This design was run with modified .lib files in place of the original ASAP7 PDK's. Gate delays, capacitances and power were changed (see the excerpt below), so these are not the results of the original ASAP7. The PDK's .lef, .gds and wire RC files are unchanged.

`config.mk`:
```
export PLATFORM = asap7
export DESIGN_NAME = coin_acceptor
export DESIGN_NICKNAME = d
export VERILOG_FILES = /design/src/rtl/coin_acceptor.sv
export SDC_FILE = /design/constraint.sdc
export NUM_CORES = 1
export LEC_CHECK = 0
export BC_NLDM_LIB_FILES = /design/modified/asap7sc7p5t_AO_RVT_FF_nldm_211120.lib /design/modified/asap7sc7p5t_INVBUF_RVT_FF_nldm_220122.lib /design/modified/asap7sc7p5t_OA_RVT_FF_nldm_211120.lib /design/modified/asap7sc7p5t_SIMPLE_RVT_FF_nldm_211120.lib /design/modified/asap7sc7p5t_SEQ_RVT_FF_nldm_220123.lib
export BUFFER_PORTS_ARGS = -buffer_cell BUFx2_ASAP7_75t_R
export CORE_UTILIZATION = 50
export CORNER = BC
export CTS_CLUSTER_DIAMETER = 15
export DETAILED_ROUTE_END_ITERATION = 7
export PLACE_DENSITY = 0.74
export SYNTH_ARGS = -nofsm -noshare
export SYNTH_HDL_FRONTEND = slang
export SYNTH_SLANG_ARGS = --single-unit
```
`constraint.sdc`:
```
# times in ps, capacitances in fF
create_clock -name clk -period 210 [get_ports clk]
set_clock_uncertainty 20 [all_clocks]
set_input_delay 42 -clock clk [delete_from_list [all_inputs] [get_ports clk]]
set_output_delay 42 -clock clk [all_outputs]
set_load 5 [all_outputs]
```
`src/rtl/coin_acceptor.sv`:
```
// Coin acceptor front end for a washer: collects credit, issues a one-cycle start pulse,
// returns change or a refund, and watches for the washer failing to start.
module coin_acceptor #(
    parameter int unsigned PRICE    = 6,
    parameter int unsigned START_TO = 8
) (
    input  logic       clk,
    input  logic       rst,
    input  logic [1:0] coin_in,
    input  logic       cancel,
    input  logic       busy,
    output logic       coin,
    output logic [3:0] credit,
    output logic       accept_en,
    output logic       reject,
    output logic       change_valid,
    output logic [3:0] change_amt,
    output logic       fault
);

    localparam int unsigned TimerW = (START_TO < 2) ? 1 : $clog2(START_TO);
    localparam logic [TimerW-1:0] TimerLast = TimerW'(START_TO - 1);
    localparam logic [3:0] Price = 4'(PRICE);

    typedef enum logic [2:0] {
        StIdle,
        StCollect,
        StStart,
        StWaitRun,
        StWaitDone,
        StRefund
    } state_e;

    state_e            state_q, state_d;
    logic [3:0]        credit_q, credit_d;
    logic [TimerW-1:0] timer_q, timer_d;
    logic              fault_q, fault_d;
    logic              coin_q, coin_d;
    logic              accept_q, accept_d;
    logic              reject_q, reject_d;
    logic              cv_q, cv_d;
    logic [3:0]        amt_q, amt_d;

    logic       coin_present;
    logic [3:0] coin_val;
    logic [4:0] sum;
    logic [3:0] diff;

    function automatic logic [3:0] coin_value(input logic [1:0] c);
        case (c)
            2'b01:   return 4'd1;
            2'b10:   return 4'd2;
            2'b11:   return 4'd5;
            default: return 4'd0;
        endcase
    endfunction

    assign coin_present = (coin_in != 2'b00);
    assign coin_val     = coin_value(coin_in);
    assign sum          = {1'b0, credit_q} + {1'b0, coin_val};
    assign diff         = credit_q - Price;

    always_comb begin
        state_d  = state_q;
        credit_d = credit_q;
        timer_d  = '0;
        fault_d  = fault_q;
        coin_d   = 1'b0;
        reject_d = 1'b0;
        cv_d     = 1'b0;
        amt_d    = 4'd0;

        case (state_q)
            StIdle: begin
                if (coin_present) begin
                    credit_d = coin_val;
                    state_d  = StCollect;
                end
            end
            StCollect: begin
                if (cancel) begin
                    reject_d = coin_present;
                    cv_d     = 1'b1;
                    amt_d    = credit_q;
                    credit_d = 4'd0;
                    state_d  = StRefund;
                end else if (credit_q >= Price) begin
                    // Committed to starting: a coin offered now is returned.
                    reject_d = coin_present;
                    coin_d   = 1'b1;
                    amt_d    = diff;
                    cv_d     = (diff != 4'd0);
                    credit_d = 4'd0;
                    state_d  = StStart;
                end else if (coin_present) begin
                    if (sum > 5'd15) begin
                        reject_d = 1'b1;
                    end else begin
                        credit_d = sum[3:0];
                    end
                end
            end
            StStart: begin
                reject_d = coin_present;
                state_d  = StWaitRun;
            end
            StWaitRun: begin
                reject_d = coin_present;
                if (busy) begin
                    state_d = StWaitDone;
                end else if (timer_q == TimerLast) begin
                    fault_d = 1'b1;
                    state_d = StIdle;
                end else begin
                    timer_d = timer_q + 1'b1;
                end
            end
            StWaitDone: begin
                reject_d = coin_present;
                if (!busy) begin
                    state_d = StIdle;
                end
            end
            StRefund: begin
                reject_d = coin_present;
                state_d  = StIdle;
            end
            default: begin
                state_d  = StIdle;
                credit_d = 4'd0;
            end
        endcase

        accept_d = (state_d == StIdle) || (state_d == StCollect);
    end

    always_ff @(posedge clk) begin
        if (rst) begin
            state_q  <= StIdle;
            credit_q <= 4'd0;
            timer_q  <= '0;
            fault_q  <= 1'b0;
            coin_q   <= 1'b0;
            accept_q <= 1'b1;
            reject_q <= 1'b0;
            cv_q     <= 1'b0;
            amt_q    <= 4'd0;
        end else begin
            state_q  <= state_d;
            credit_q <= credit_d;
            timer_q  <= timer_d;
            fault_q  <= fault_d;
            coin_q   <= coin_d;
            accept_q <= accept_d;
            reject_q <= reject_d;
            cv_q     <= cv_d;
            amt_q    <= amt_d;
        end
    end

    assign coin         = coin_q;
    assign credit       = credit_q;
    assign accept_en    = accept_q;
    assign reject       = reject_q;
    assign change_valid = cv_q;
    assign change_amt   = amt_q;
    assign fault        = fault_q;

endmodule

```
`asap7_excerpts/config.mk`:
```
# From asap7/config.mk (excerpt)
# A value set with ?= is a default, which the design's own settings replace.
export DONT_USE_CELLS          = *x1p*_ASAP7* *xp*_ASAP7*
export DONT_USE_CELLS          += SDF* ICG*
export MIN_ROUTING_LAYER       ?= M2
export MIN_CLK_ROUTING_LAYER   ?= M4
export MAX_ROUTING_LAYER       ?= M7
```
`asap7_excerpts/tech.lef`:
```
# From asap7/lef/asap7_tech_1x_201209.lef (excerpt)
LAYER M2
  TYPE ROUTING ;
  DIRECTION HORIZONTAL ;
  WIDTH 0.018 ;
  PITCH 0.045 0.036 ;
END M2
LAYER M3
  TYPE ROUTING ;
  DIRECTION VERTICAL ;
  PITCH 0.036 ;
  WIDTH 0.018 ;
END M3
LAYER M4
  TYPE ROUTING ;
  DIRECTION HORIZONTAL ;
  PITCH 0.048 ;
  WIDTH 0.024 ;
END M4
LAYER M5
  TYPE ROUTING ;
  DIRECTION VERTICAL ;
  PITCH 0.048 ;
  WIDTH 0.024 ;
END M5
LAYER M6
  TYPE ROUTING ;
  DIRECTION HORIZONTAL ;
  PITCH 0.064 ;
  WIDTH 0.032 ;
END M6
LAYER M7
  TYPE ROUTING ;
  DIRECTION VERTICAL ;
  PITCH 0.064 ;
  WIDTH 0.032 ;
  TYPE ROUTING ;
  DIRECTION VERTICAL ;
END M7
# From asap7/lef/asap7sc7p5t_28_R_1x_220121a.lef (excerpt)
SITE asap7sc7p5t
  CLASS CORE ;
  SIZE 0.054 BY 0.270 ;
END asap7sc7p5t
```
`asap7_excerpts/setRC.tcl`:
```
# From asap7/setRC.tcl (excerpt)
# kohm/um and fF/um, for estimates until the routed wires are extracted.
set_layer_rc -layer M2 -resistance 4.62311E-02 -capacitance 1.84542E-01
set_layer_rc -layer M3 -resistance 3.63251E-02 -capacitance 1.53955E-01
set_layer_rc -layer M4 -resistance 2.03083E-02 -capacitance 1.89434E-01
set_layer_rc -layer M5 -resistance 1.93005E-02 -capacitance 1.71593E-01
set_layer_rc -layer M6 -resistance 1.18619E-02 -capacitance 1.76146E-01
set_layer_rc -layer M7 -resistance 1.25311E-02 -capacitance 1.47030E-01
set_wire_rc -signal -resistance 3.23151E-02 -capacitance 1.73323E-01
set_wire_rc -clock -resistance 5.13971E-02 -capacitance 1.44549E-01
```
`asap7_excerpts/modified/cells.lib`:
```
/* modified .lib: these are not the original PDK's values */
/* An excerpt, not the whole library; the values are the modified ones that the flow read. It holds,
   for a selection of cell families, the type with the most instances after synthesis of the first
   run. It also covers part of the worst setup path after layout of the first run. Delay tables are
   given for some arcs of that path, cut to the rows and columns near its slews and loads. Further
   tables are examples, with their first few index points only. Units and nominal conditions, the
   same in each file, are given once. Other cells, attributes and tables are omitted. */
/* /design/modified/asap7sc7p5t_AO_RVT_FF_nldm_211120.lib (modified) */
library (asap7sc7p5t_AO_RVT_FF_nldm_211120) {
  delay_model : table_lookup;
  capacitive_load_unit (1,ff);
  leakage_power_unit : "1pW";
  time_unit : "1ps";
  voltage_unit : "1V";
  input_threshold_pct_fall : 50;
  input_threshold_pct_rise : 50;
  nom_voltage : 0.77;
  output_threshold_pct_fall : 50;
  output_threshold_pct_rise : 50;
  slew_lower_threshold_pct_fall : 10;
  slew_lower_threshold_pct_rise : 10;
  slew_upper_threshold_pct_fall : 90;
  slew_upper_threshold_pct_rise : 90;
  lu_table_template (delay_template_7x7_x1) {
    variable_1 : input_net_transition;
    variable_2 : total_output_net_capacitance;
  }
  cell (AO21x1_ASAP7_75t_R) {
    area : 0.08748;
    leakage_power () {
      value : 85.2957;
    }
    pin (Y) {
      direction : output;
      function : "(A1 * A2) + (B)";
      timing () {
        related_pin : "A1";
        timing_sense : positive_unate;
        timing_type : combinational;
        cell_fall (delay_template_7x7_x1) {
          index_1 ("5, 10, 20, 40");
          index_2 ("0.72, 1.44, 2.88");
          values ( \
            "12.2611, 14.1393, 17.3927", \
            "13.5447, 15.4218, 18.6794", \
            "16.0183, 17.9108, 21.1745", \
            "19.6375, 21.5726, 24.9299" \
          );
        }
      }
    }
    pin (A1) {
      direction : input;
      capacitance : 0.539407;
    }
    pin (A2) {
      direction : input;
      capacitance : 0.551731;
    }
    pin (B) {
      direction : input;
      capacitance : 0.551983;
    }
  }
}
/* /design/modified/asap7sc7p5t_INVBUF_RVT_FF_nldm_220122.lib (modified) */
library (asap7sc7p5t_INVBUF_RVT_FF_nldm_211120) {
  lu_table_template (delay_template_7x7_x1) {
    variable_1 : input_net_transition;
    variable_2 : total_output_net_capacitance;
  }
  power_lut_template (power_template_7x7_x1) {
    variable_1 : input_transition_time;
    variable_2 : total_output_net_capacitance;
  }
  cell (BUFx6f_ASAP7_75t_R) {
    area : 0.1458;
    leakage_power () {
      value : 268.758;
    }
    pin (Y) {
      direction : output;
      function : "A";
      timing () {
        related_pin : "A";
        timing_sense : positive_unate;
        timing_type : combinational;
        cell_fall (delay_template_7x7_x1) {
          index_1 ("5, 10, 20");
          index_2 ("2.88, 5.76");
          values ( \
            "17.9596, 20.4712", \
            "20.5823, 23.0755", \
            "25.3185, 27.8504" \
          );
        }
      }
    }
    pin (A) {
      direction : input;
      capacitance : 1.25317;
    }
  }
  cell (INVx1_ASAP7_75t_R) {
    area : 0.04374;
    leakage_power () {
      value : 35.5517;
    }
    pin (Y) {
      direction : output;
      function : "!A";
      timing () {
        related_pin : "A";
        timing_sense : negative_unate;
        timing_type : combinational;
        cell_rise (delay_template_7x7_x1) {
          index_1 ("5, 10, 20");
          index_2 ("0.72, 1.44, 2.88");
          values ( \
            "5.25102, 7.24765, 11.1574", \
            "6.74533, 8.94786, 12.84", \
            "8.86007, 11.7857, 16.3958" \
          );
        }
      }
      internal_power () {
        related_pin : "A";
        rise_power (power_template_7x7_x1) {
          index_1 ("5, 10, 20");
          index_2 ("0.72, 1.44");
          values ( \
            "0.104596, 0.107725", \
            "0.100708, 0.102591", \
            "0.102066, 0.102802" \
          );
        }
      }
    }
    pin (A) {
      direction : input;
      capacitance : 0.512787;
    }
  }
}
/* /design/modified/asap7sc7p5t_OA_RVT_FF_nldm_211120.lib (modified) */
library (asap7sc7p5t_OA_RVT_FF_nldm_211120) {
  lu_table_template (delay_template_7x7_x1) {
    variable_1 : input_net_transition;
    variable_2 : total_output_net_capacitance;
  }
  power_lut_template (power_template_7x7_x1) {
    variable_1 : input_transition_time;
    variable_2 : total_output_net_capacitance;
  }
  cell (OA21x2_ASAP7_75t_R) {
    area : 0.10206;
    leakage_power () {
      value : 131.416;
    }
    pin (Y) {
      direction : output;
      function : "(A1 * B) + (A2 * B)";
      timing () {
        related_pin : "A1";
        timing_sense : positive_unate;
        timing_type : combinational;
        cell_rise (delay_template_7x7_x1) {
          index_1 ("5, 10");
          index_2 ("1.44, 2.88");
          values ( \
            "14.0443, 16.3166", \
            "15.3566, 17.6295" \
          );
        }
      }
      internal_power () {
        related_pin : "B";
        when : "(!A1 * A2)";
        rise_power (power_template_7x7_x1) {
          index_1 ("5, 10");
          index_2 ("1.44, 2.88");
          values ( \
            "0.141504, 0.148052", \
            "0.137659, 0.143773" \
          );
        }
      }
    }
    pin (A1) {
      direction : input;
      capacitance : 0.60599;
    }
    pin (A2) {
      direction : input;
      capacitance : 0.63552;
    }
    pin (B) {
      direction : input;
      capacitance : 0.623595;
    }
  }
}
/* /design/modified/asap7sc7p5t_SIMPLE_RVT_FF_nldm_211120.lib (modified) */
library (asap7sc7p5t_SIMPLE_RVT_FF_nldm_250407) {
  lu_table_template (delay_template_7x7) {
    variable_1 : input_net_transition;
    variable_2 : total_output_net_capacitance;
  }
  cell (AND3x1_ASAP7_75t_R) {
    area : 0.08748;
    cell_leakage_power : 54.81;
    leakage_power () {
      value : 54.81;
    }
    pin (Y) {
      direction : output;
      function : "(A * B * C)";
      timing () {
        related_pin : "A";
        timing_sense : positive_unate;
        timing_type : combinational;
        cell_rise (delay_template_7x7) {
          index_1 ("5, 10, 20");
          index_2 ("0.72, 1.44");
          values ( \
            "19.2413, 22.3685", \
            "20.7752, 23.885", \
            "23.8159, 26.942" \
          );
        }
      }
    }
    pin (A) {
      direction : input;
      capacitance : 0.56839;
    }
    pin (B) {
      direction : input;
      capacitance : 0.532829;
    }
    pin (C) {
      direction : input;
      capacitance : 0.561513;
    }
  }
  cell (NAND2x1_ASAP7_75t_R) {
    area : 0.08748;
    cell_leakage_power : 68.6414;
    leakage_power () {
      value : 68.6414;
    }
    pin (Y) {
      direction : output;
      function : "(!A) + (!B)";
      timing () {
        related_pin : "A";
        timing_sense : negative_unate;
        timing_type : combinational;
        cell_rise (delay_template_7x7) {
          index_1 ("5, 10");
          index_2 ("0.72, 1.44, 2.88");
          values ( \
            "11.5549, 14.5382, 20.3375", \
            "13.997, 16.9982, 22.8369" \
          );
        }
      }
    }
    pin (A) {
      direction : input;
      capacitance : 1.02503;
    }
    pin (B) {
      direction : input;
      capacitance : 1.02652;
    }
  }
  cell (NOR2x1_ASAP7_75t_R) {
    area : 0.08748;
    cell_leakage_power : 65.1395;
    leakage_power () {
      value : 65.1395;
    }
    pin (Y) {
      direction : output;
      function : "(!A * !B)";
      timing () {
        related_pin : "A";
        timing_sense : negative_unate;
        timing_type : combinational;
        cell_rise (delay_template_7x7) {
          index_1 ("5, 10, 20");
          index_2 ("0.72, 1.44, 2.88");
          values ( \
            "10.9144, 13.9532, 19.8966", \
            "12.8749, 16.0107, 21.9838", \
            "15.4006, 19.1393, 25.7764" \
          );
        }
      }
    }
    pin (A) {
      direction : input;
      capacitance : 0.947813;
    }
    pin (B) {
      direction : input;
      capacitance : 0.960645;
    }
  }
  cell (OR3x1_ASAP7_75t_R) {
    area : 0.08748;
    pin (Y) {
      direction : output;
      function : "(A) + (B) + (C)";
      timing () {
        related_pin : "B";
        timing_sense : positive_unate;
        timing_type : combinational;
        cell_fall (delay_template_7x7) {
          index_1 ("20, 40");
          index_2 ("0.72, 1.44");
          values ( \
            "35.9597, 40.0488", \
            "41.58, 45.8037" \
          );
        }
      }
    }
    pin (A) {
      direction : input;
      capacitance : 0.522956;
    }
    pin (B) {
      direction : input;
      capacitance : 0.49055;
    }
    pin (C) {
      direction : input;
      capacitance : 0.517014;
    }
  }
  cell (OR4x1_ASAP7_75t_R) {
    area : 0.10206;
    cell_leakage_power : 116.093;
    leakage_power () {
      value : 116.093;
    }
    pin (Y) {
      direction : output;
      function : "(A) + (B) + (C) + (D)";
    }
    pin (A) {
      direction : input;
      capacitance : 0.525544;
    }
    pin (B) {
      direction : input;
      capacitance : 0.490916;
    }
    pin (C) {
      direction : input;
      capacitance : 0.489867;
    }
    pin (D) {
      direction : input;
      capacitance : 0.504354;
    }
  }
  cell (XOR2x2_ASAP7_75t_R) {
    area : 0.16038;
    cell_leakage_power : 173.492;
    leakage_power () {
      value : 173.492;
    }
    pin (Y) {
      direction : output;
      function : "(A * !B) + (!A * B)";
      timing () {
        related_pin : "A";
        timing_sense : non_unate;
        timing_type : combinational;
        cell_rise (delay_template_7x7) {
          index_1 ("5, 10");
          index_2 ("1.44, 2.88");
          values ( \
            "27.461, 30.5343", \
            "29.2053, 32.2836" \
          );
        }
      }
    }
    pin (A) {
      direction : input;
      capacitance : 0.926118;
    }
    pin (B) {
      direction : input;
      capacitance : 1.00602;
    }
  }
}
/* /design/modified/asap7sc7p5t_SEQ_RVT_FF_nldm_220123.lib (modified) */
library (asap7sc7p5t_SEQ_RVT_FF_nldm_220123) {
  lu_table_template (delay_template_7x7) {
    variable_1 : input_net_transition;
    variable_2 : total_output_net_capacitance;
  }
  power_lut_template (passive_power_template_7x1) {
    variable_1 : input_transition_time;
  }
  cell (DFFHQNx1_ASAP7_75t_R) {
    area : 0.2916;
    leakage_power () {
      value : 146.177;
    }
    pin (QN) {
      direction : output;
      function : "IQN";
      timing () {
        related_pin : "CLK";
        timing_sense : non_unate;
        timing_type : rising_edge;
        cell_fall (delay_template_7x7) {
          index_1 ("20, 40");
          index_2 ("0.72, 1.44, 2.88");
          values ( \
            "35.3672, 38.8321, 44.4308", \
            "39.1814, 42.6357, 48.2331" \
          );
        }
      }
    }
    pin (CLK) {
      direction : input;
      capacitance : 0.412388;
      internal_power () {
        when : "(!D * !QN)";
        fall_power (passive_power_template_7x1) {
          index_1 ("5, 10, 20");
          values ( \
            "0.562052, 0.557515, 0.553478" \
          );
        }
      }
    }
    pin (D) {
      direction : input;
      capacitance : 0.490866;
    }
    ff (IQN,IQNN) {
      clocked_on : "CLK";
      next_state : "!D";
    }
  }
}
```
Results with the modified .lib:
### Cells and area after synthesis of the first run, for the excerpt's cell types

Cells by type
* INVx1: count 23, area of all instances 1.006 um2
* DFFHQNx1: count 19, area of all instances 5.540 um2
* OA21x2: count 9, area of all instances 0.919 um2
* NOR2x1: count 8, area of all instances 0.700 um2
* AND3x1: count 7, area of all instances 0.612 um2
* AO21x1: count 7, area of all instances 0.612 um2
* NAND2x1: count 7, area of all instances 0.612 um2
* OR4x1: count 6, area of all instances 0.612 um2
* OR3x1: count 4, area of all instances 0.350 um2
* BUFx6f: count 3, area of all instances 0.437 um2
* XOR2x2: count 2, area of all instances 0.321 um2
* types not in the excerpt (21): count 32, area of all instances 4.010 um2
* total: count 127, area of all instances 15.732 um2

### Slew, load and delay along the final worst setup path of the first run

Extracted parasitics: loads include the wires, and delays are computed at the effective capacitance, not at the whole load.

* kind: register to register
* launch clock arrival: 48.9 ps

Arc by arc
* DFFHQNx1: pins CLK -> QN, edges rise -> fall, wire delay to the input 0.0 ps, slew at the input 28.9 ps, fanout 2, load 1.95 fF, arc delay 42.5 ps
* BUFx6f: pins A -> Y, edges fall -> fall, wire delay to the input 0.1 ps, slew at the input 19.8 ps, fanout 2, load 4.13 fF, arc delay 26.1 ps
* BUFx3: pins A -> Y, edges fall -> fall, wire delay to the input 0.1 ps, slew at the input 11.5 ps, fanout 8, load 6.81 fF, arc delay 29.6 ps
* OR3x1: pins B -> Y, edges fall -> fall, wire delay to the input 0.8 ps, slew at the input 23.4 ps, fanout 1, load 0.67 fF, arc delay 36.7 ps
* AO21x1: pins A2 -> Y, edges fall -> fall, wire delay to the input 0.0 ps, slew at the input 13.5 ps, fanout 2, load 2.16 fF, arc delay 17.0 ps
* AO21x1: pins A1 -> Y, edges fall -> fall, wire delay to the input 0.2 ps, slew at the input 12.6 ps, fanout 1, load 0.63 fF, arc delay 13.9 ps
* AO21x1: pins A1 -> Y, edges fall -> fall, wire delay to the input 0.1 ps, slew at the input 5.8 ps, fanout 1, load 0.95 fF, arc delay 13.0 ps
* AOI221x1: pins B1 -> Y, edges fall -> rise, wire delay to the input 0.1 ps, slew at the input 7.1 ps, fanout 1, load 0.61 fF, arc delay 8.3 ps

* arrival: 237.3 ps
* data required time: 231.7 ps
* slack: -5.6 ps

Results with the modified .lib:
==> flow_summary.toml, run 1 <==
[placed_design]
gp_congestion = 0.469
port_buffers = 18
dpl_worst_slack_ps = -7.07
dp_cells = 186
place_area_um2 = 18.2
hpwl_um = 202

[floorplanning]
io-pin-count = 19
dieArea_um2 = 57.9
num_rows = 20
die_w_um = 7.61
fp.dieH_um = 7.61
start_util_pct = 52.4
core-area_um2 = 30.0

[routing]
vias_per_cell = 5.76
wl_um = 277
wl_m4_um = 27
drt_iter0_markers = 21
drc = 0
wl_m2_um = 105
routedWlPerCell_um = 1.35
wl_m3_um = 138
vias = 1180
first_pass_iters = 3
ant_nets = 0

[sta]
fin_crit_sh_pct = 103
timing.final.ws_setup_ps = -5.63
finalCriticalPeriod_ps = 216
hold_violations = 0
rsz0062_at_grt = "yes"
relSlewSlack_pct = 86.2
worst_pin_slew_ps = 44.3
setup_tns_ps = -9.05
finalMaxSlewViolations = 0
max_freq_mhz = 4640
setup_viol = 3

[global_routing]
overflow = 0
grt_pass1_wl_um = 474
grt_pass1_vias = 1153
grt_util_all_layers_pct = 6.06
grt_max_degree = 11

[cells_and_area]
regArea_um2 = 5.57
drive_gt1_share_pct = 44.2
fillers = 167
multi_input_comb_area_um2 = 8.51
final_cell_area_um2 = 20.5
final_cells = 205
diodes = 0
area_growth_pct = 30.1
nNetsFinal = 172

[clock_network]
cts.path.max_buffers = 2
clk_latency_ps = 50
cts_hold_buf = 0
numCtsBuffers = 3
path_clk_slew_ps = 31
root_buffer = "BUFx2"
clock_sinks = 19
cts_tree = "done"
cts_max_level = 1

[pwr]
swShare_pct = 34.3
peakVddDrop_mv = 5.97
pwr-share-seq_pct = 44.4
total_power_uw = 266
netSwitchingPower_uw = 91.3
p_clk_share_pct = 19.7
p_int_uw = 175
p_leak_uw = 0.0152
power_density_mw_per_mm2 = 13000
comb_power_share_pct = 35.9

[synthesis]
yosysTopAreaCellShare_pct = 35.2
synth_seq_cells = 19
synthDistinctLibCells = 32
yosys_warnings = 1
synth_commonest_cells = "INVx1, DFFHQNx1, OA21x2"
synth_cells = 127
synth_area_leaders = "DFFHQNx1, INVx1, OA21x2"
syn_area_per_cell_um2 = 0.124
async_reset_ff_share_pct = 0
synth_largest_area_cell = "DFFHQNx1"
ys_seq_area_share_pct = 35.2
syn_nets = 133
netlist_area_um2 = 15.7
synth_most_common_cell = "INVx1"
synth_flop_cell = "DFFHQNx1"

[critical_path]
slowest_stage = "DFFHQNx1"
cp_slowest_stage_delay_ps = 42
crit_type = "reg -> reg"
cp_top_family = "buffers and inverters"
cp_max_fo = 8
worstPathArrival_ps = 237
cp_cell_sequence = "BUFx6f > BUFx3 > OR3x1 > AO21x1 > AO21x1 > AO21x1 > AOI221x1"
endpoint_kind = "register"
critPathBufInv = 2
cp_common_cell = "AO21x1"
cp-start-kind = "register"
cp.required_ps = 232

[run]
maxCapViolCount = 0

[min_path]
hold_class = "in -> reg"

[outcome]
outcome = "finished, violations left"
violations = "setup timing"
[cells in the final DEF (no fill, tap or decap), drive strengths merged]
cell type  synthesis  routed
AND2               2       2
AND3               7       7
AND4               2       2
AND5               1       1
AO21               7       7
AO211              1       1
AO22               1       1
AO221              1       1
AOI21              5       5
AOI211             1       1
AOI22              1       1
AOI221             1       1
BUF                6      43
DFFHQN            19      19
INV               23      24
NAND2              8       8
NAND3              1       1
NOR2               9       9
NOR3               1       1
OA21               9       9
OA211              1       1
OA31               1       1
OAI21              2       2
OR2                4       4
OR3                5       5
OR4                6       6
XOR2               2       2
[final cells by class]
cell class | count | area share, %
multi-input cells | 79 | 41.6
flip-flops and latches | 19 | 27.2
repair buffers | 40 | 18.4
inverters | 23 | 5.84
well taps | 40 | 5.70
clock buffers | 3 | 1.07
clock inverters | 1 | 0.214
[metrics by stage]
stage / hold slack [ps] / util [%]
finish: 11.6 / 68.2
global route: 11.1 / 68.2
CTS: 9.91 / 66.0
detailed placement: 13.3 / 60.4
global placement: 13.3 / 60.4
floorplan: 11.6 / -
[registers in the layout, indices dropped and copies added (netlist names)]
name	cells
timer_q	3
change_valid	1
credit	4
change_amt	4
state_q	3
accept_en	1
fault	1
reject	1
coin	1
[what timing repair did]
action / 4_1_cts / 5_1_grt
setup buffers: 10 / 5
pin swaps: 4 / 5
endpoints found under the setup margin: 7 / 12
gates resized for setup: 20 / 7
[worst min-delay path, stage by stage]
cell and delay [ps]:
BUFx2 18, BUFx3 28, AOI21x1 6
[power by group through the flow]
stage | clock, µW | combinational, µW | sequential (µW)
after global routing | 56.8 | 99.4 | 118
after floorplan | 0 | 59.1 | 122
after CTS | 54.2 | 89.0 | 118
after global placement | 0 | 72.8 | 122
after detailed placement | 0 | 73.6 | 122
final | 52.5 | 95.5 | 118
[logic make-up after synthesis]
logic type | count (synthesis) | synth area share (%)
compound gates | 31 | 23.6
xor+xnor | 2 | 2.04
buf+inv | 29 | 10.7
flops | 19 | 35.2
simple gates | 46 | 28.5
[path summary, 6_finish.rpt]
| kind | start | end | slack, ps | depth (start not counted) |
|---|---|---|---|---|
| worst max-delay path | credit[1] | credit[2] | -6 | 7 |
| worst min-delay path | rst | fault | 12 | 3 |
| worst max register to register | credit[1] | credit[2] | -6 | 7 |
| worst min register to register | fault | fault | 15 | 1 |
[per-layer routing]
layer	track usage, %	share of wire [%]	vias up
M1	-	-	501
M2	13.5	38	614
M3	12.1	50	56
M4	2.26	9.7	9
M5	1.80	2.2	0
M6	0	0	0
M7	0	0	-
(Power assumes the default switching activity.)
==> run 2, diff against run 1 <==
--- a/config.mk
+++ b/config.mk
@@ -8,3 +8,3 @@
 export BC_NLDM_LIB_FILES = /design/modified/asap7sc7p5t_AO_RVT_FF_nldm_211120.lib /design/modified/asap7sc7p5t_INVBUF_RVT_FF_nldm_220122.lib /design/modified/asap7sc7p5t_OA_RVT_FF_nldm_211120.lib /design/modified/asap7sc7p5t_SIMPLE_RVT_FF_nldm_211120.lib /design/modified/asap7sc7p5t_SEQ_RVT_FF_nldm_220123.lib
-export BUFFER_PORTS_ARGS = -buffer_cell BUFx2_ASAP7_75t_R
+export BUFFER_PORTS_ARGS = -buffer_cell BUFx4_ASAP7_75t_R
 export CORE_UTILIZATION = 50
--- a/constraint.sdc
+++ b/constraint.sdc
@@ -5,2 +5,2 @@
 set_output_delay 42 -clock clk [all_outputs]
-set_load 5 [all_outputs]
+set_load 1 [all_outputs]
Results with the modified .lib:
==> run 2 against run 1 <==
The flow still finishes with violations (setup timing). Critical path depth did not move. Design area decreased by 0.21%. Sequential share of layout area up 0.058 points. Die area is the same. Critical path type unchanged.
==> flow_summary.toml, run 2 (synthesis results as in run 1) <==
[outcome]
outcome = "finished, violations left"
violations = "setup timing"

[cells_and_area]
final_cell_mix = "INVx1, DFFHQNx1, BUFx4"
fillers = 167
area_growth_pct = 29.8
drive_gt1_share_pct = 42.5
nNetsFinal = 167
diodes = 0
mostFrequentLayoutCell = "INVx1"
final_cells = 200

[sta]
finalCriticalPeriod_ps = 214
fin_crit_sh_pct = 102
relSlewSlack_pct = 86.3
finalMaxSlewViolations = 0
hold_violations = 0
worst_pin_slew_ps = 43.9
rsz0062_at_grt = "yes"
setup_viol = 5
hold_slack_ps = 10.4
timing.final.ws_setup_ps = -4.05
max_freq_mhz = 4670

[pwr]
power_density_mw_per_mm2 = 12600
peakVddDrop_mv = 7.11
p_leak_uw = 0.0151

[min_path]
hold_class = "in -> reg"
min-delay-start = "rst"

[placed_design]
dp_cells = 186
hpwl_um = 204
gp_congestion = 0.469
port_buffers = 18

[clock_network]
root_buffer = "BUFx2"
path_clk_slew_ps = 30
clk_latency_ps = 50
cts_max_level = 1
numCtsBuffers = 3
clock_sinks = 19
cts.path.max_buffers = 2
cts_tree = "done"

[critical_path]
r2r_start = "credit[1]"
worstPathArrival_ps = 237
cp.required_ps = 233
slowest_stage = "DFFHQNx1"
critPathLaunch = "credit[1]"
cp-start-kind = "register"
cp_max_fo = 7
cp_slowest_stage_delay_ps = 43
critPathBufInv = 2
endpoint_kind = "register"
crit_type = "reg -> reg"
cp_top_family = "buffers and inverters"
cp_common_cell = "AO21x1"
cp_cell_sequence = "BUFx6f > BUFx3 > OR3x1 > AO21x1 > AO21x1 > AO21x1 > AOI221x1"

[routing]
wl_m3_um = 127
wl_m4_um = 29
routedWlPerCell_um = 1.33
wl_um = 265
ant_nets = 0
vias = 1192
vias_per_cell = 5.96
drc = 0
first_pass_iters = 2
drt_iter0_markers = 47
wl_m2_um = 99

[floorplanning]
io-pin-count = 19
core-area_um2 = 30.0
num_rows = 20
fp.dieH_um = 7.61
dieArea_um2 = 57.9
die_w_um = 7.61
start_util_pct = 52.4

[global_routing]
m2_usage_pct = 13.9
grt_max_degree = 11
grt_pass1_wl_um = 473
busiest_layer = "M2"
grt_use_m4_pct = 1.98
grt_util_all_layers_pct = 6.19
use_m3_pct = 11.8
overflow = 0
grt_pass1_vias = 1105

[run]
maxCapViolCount = 0
==> run 2: cell count changes in the layout (fill, tap and decap cells not counted), moves of 2 or more <==
cell    before  now
BUFx4        0   15
BUFx2       17    3
BUFx3       20   12
BUFx6f       5    8
INVx3        0    3
INVx4        2    0
==> run 2: path summary, 6_finish.rpt <==
path,end,slack (ps),depth (start not counted)
hold / removal,credit[0],10,3
hold reg to reg,fault,14,1
setup / recovery,credit[2],-4,7
setup reg to reg,credit[2],-4,7
==> run 2: metal layers <==
layer	part of all wire [%]	vias to the layer above
M4	11	11
M7	0	-
M6	0	0
M2	37	626
M5	3.4	0
M1	-	491
M3	48	64
==> run 2: worst register-to-register path: cells and delay by family, from the launching register on <==
kind                   cells  stage delay (ps)
buffers and inverters      2               54
AND/OR/NAND/NOR            1               37
AO/OA/AOI/OAI              4               53
flip-flops                 1               43
==> run 2: cell type report <==
type,instances,area [µm²],area share (%)
clock buffers,3,0.219,1.07
repair buffers,35,3.75,18.3
multi-input cells,79,8.51,41.7
flip-flops and latches,19,5.57,27.3
well taps,40,1.17,5.71
clock inverters,1,0.0437,0.214
inverters,23,1.17,5.71
==> run 2: stage by stage <==
step / worst slack [ps] / utilization (%) / setup TNS (ps) / area, µm² / power, µW
floorplan: -1.52 / - / -3.02 / 15.7 / 174
CTS: -4.27 / 66.8 / -6.20 / 20.1 / 255
finish: -4.05 / 68.0 / -9.84 / 20.4 / 258
detailed placement: -9.42 / 62.4 / -23.7 / 18.7 / 193
global placement: -6.12 / 62.4 / -11.9 / 18.7 / 192
global route: -9.87 / 68.0 / -47.0 / 20.4 / 266
==> run 2: power breakdown <==
group	switching, µW	internal, µW	total, µW
clock network	35.1	18.3	53.4
registers	6.15	112	118
logic	42.6	43.4	86.0
==> run 2: what timing repair did <==
action | CTS | global route
gates cloned | 0 | 0
setup buffers | 8 | 2
endpoints found under the setup margin | 7 | 14
pin swaps | 3 | 13
hold buffers | 0 | 0
gates resized for setup | 16 | 8
==> run 3, diff against run 2 <==
- REMOVE_ABC_BUFFERS: unset -> 1
Results with the modified .lib:
==> run 3 against run 2 <==
The run still ends with setup timing unresolved. Global-route usage shrank 0.34 points. Utilization is the same. Highest routed layer unchanged. Flip-flop and latch count is the same. Fmax shrank 0.52%. Setup slack lost 1.1 ps. Hold slack gained 4.2 ps.
==> flow_summary.toml, run 3 (synthesis results as in run 1) <==
[routing]
drc = 0
wl_m3_um = 131
drt_iter0_markers = 36
routedWlPerCell_um = 1.29
vias_per_cell = 5.64
wl_m2_um = 95
wl_um = 259
ant_nets = 0
first_pass_iters = 3
wl_m4_um = 25
vias = 1134

[outcome]
violations = "setup timing"
outcome = "finished, violations left"

[critical_path]
worstPathArrival_ps = 238
cp-start-kind = "register"
slowest_stage = "DFFHQNx1"
cp_cell_sequence = "BUFx6f > BUFx3 > OR3x1 > AO21x1 > AO21x1 > AO21x1 > AOI221x1"
cp_common_cell = "AO21x1"
cp_top_family = "buffers and inverters"
crit_type = "reg -> reg"
cp.required_ps = 233
rr_worst_depth = 7
endpoint_kind = "register"
critPathBufInv = 2
cp.depth = 7
cp_max_fo = 8
cp_slowest_stage_delay_ps = 43

[pwr]
pwr-share-seq_pct = 45.8
p_clk_share_pct = 20.5
p_int_uw = 174
comb_power_share_pct = 33.6
p_leak_uw = 0.0151
netSwitchingPower_uw = 83.3
peakVddDrop_mv = 5.54
power_density_mw_per_mm2 = 12600
swShare_pct = 32.4

[sta]
finalMaxSlewViolations = 0
max_freq_mhz = 4650
hold_violations = 0
timing.final.ws_setup_ps = -5.17
worst_pin_slew_ps = 45.0
setup_viol = 4
fin_crit_sh_pct = 102
setup_tns_ps = -11.7
relSlewSlack_pct = 85.9
rsz0062_at_grt = "yes"
finalCriticalPeriod_ps = 215

[floorplanning]
fp.dieH_um = 7.61
io-pin-count = 19
num_rows = 20
core-area_um2 = 30.0
dieArea_um2 = 57.9
die_w_um = 7.61
start_util_pct = 52.4

[placed_design]
hpwl_um = 201
dp_cells = 186
port_buffers = 18
gp_congestion = 0.479

[clock_network]
clk_latency_ps = 50
numCtsBuffers = 3
cts_tree = "done"
cts_max_level = 1
root_buffer = "BUFx2"
clock_sinks = 19
cts.path.max_buffers = 2
path_clk_slew_ps = 30

[cells_and_area]
area_growth_pct = 29.8
nNetsFinal = 168
drive_gt1_share_pct = 42.9
final_cells = 201
diodes = 0
mostFrequentLayoutCell = "INVx1"
final_cell_mix = "INVx1, DFFHQNx1, BUFx4, BUFx3, OA21x2"

[global_routing]
grt_util_all_layers_pct = 5.85
grt_pass1_wl_um = 444
grt_pass1_vias = 1070
grt_max_degree = 11
overflow = 0

[min_path]
hold_depth = 1
hold_class = "reg -> reg"

[run]
maxCapViolCount = 0
## run 3: timing repair
item / in CTS / in global routing
hold buffers: 0 / 0
gates resized for setup: 14 / 11
setup buffers: 8 / 3
setup endpoints to repair: 6 / 13
pin swaps: 4 / 4
gates cloned: 0 / 0
## run 3: final timing paths
path | from | to | slack, ps
min reg2reg | fault | fault | 15
min | fault | fault | 15
max reg2reg | credit[1] | credit[2] | -5
max | credit[1] | credit[2] | -5
## run 3: layout make-up
type / count / area, µm²
clock buffers: 3 / 0.219
flip-flops and latches: 19 / 5.57
multi-input cells: 79 / 8.51
clock inverters: 1 / 0.0437
well taps: 40 / 1.17
repair buffers: 36 / 3.72
inverters: 23 / 1.20
fillers: 153 / 9.61
## run 3: power groups by stage
stage | sequential, µW | clock, µW | combinational, µW
6_report | 118 | 52.8 | 86.5
5_1_grt | 119 | 58.2 | 90.5
4_1_cts | 118 | 54.1 | 81.6
3_5_place_dp | 122 | 0 | 70.6
3_3_place_gp | 122 | 0 | 70.0
2_1_floorplan | 124 | 0 | 44.1
## run 3: worst reg2reg max path, stage by stage (launching register included)
cell and delay [ps]:
DFFHQNx1 43, BUFx6f 27, BUFx3 29, OR3x1 38, AO21x1 17, AO21x1 14, AO21x1 13, AOI221x1 9
## run 3: through the flow
stage | worst slack [ps] | power, µW | util (%) | cell area (µm²) | hold slack [ps]
floorplan | -3.19 | 168 | - | 15.1 | 11.2
global placement | -6.84 | 192 | 62.2 | 18.7 | 13.4
detailed placement | -7.58 | 193 | 62.2 | 18.7 | 12.9
CTS | -1.64 | 253 | 66.5 | 20.0 | 14.0
global route | -12.3 | 267 | 68.0 | 20.4 | 11.1
finish | -5.17 | 257 | 68.0 | 20.4 | 14.5
## run 3: per-layer routing
metal / share of wire, % / GRT usage (%) / up-vias
M3: 51 / 12.4 / 56
M6: 0 / 0 / 0
M4: 9.7 / 2.05 / 11
M1: - / - / 493
M2: 37 / 12.1 / 574
M7: 0 / 0 / -
M5: 2.3 / 2.02 / 0
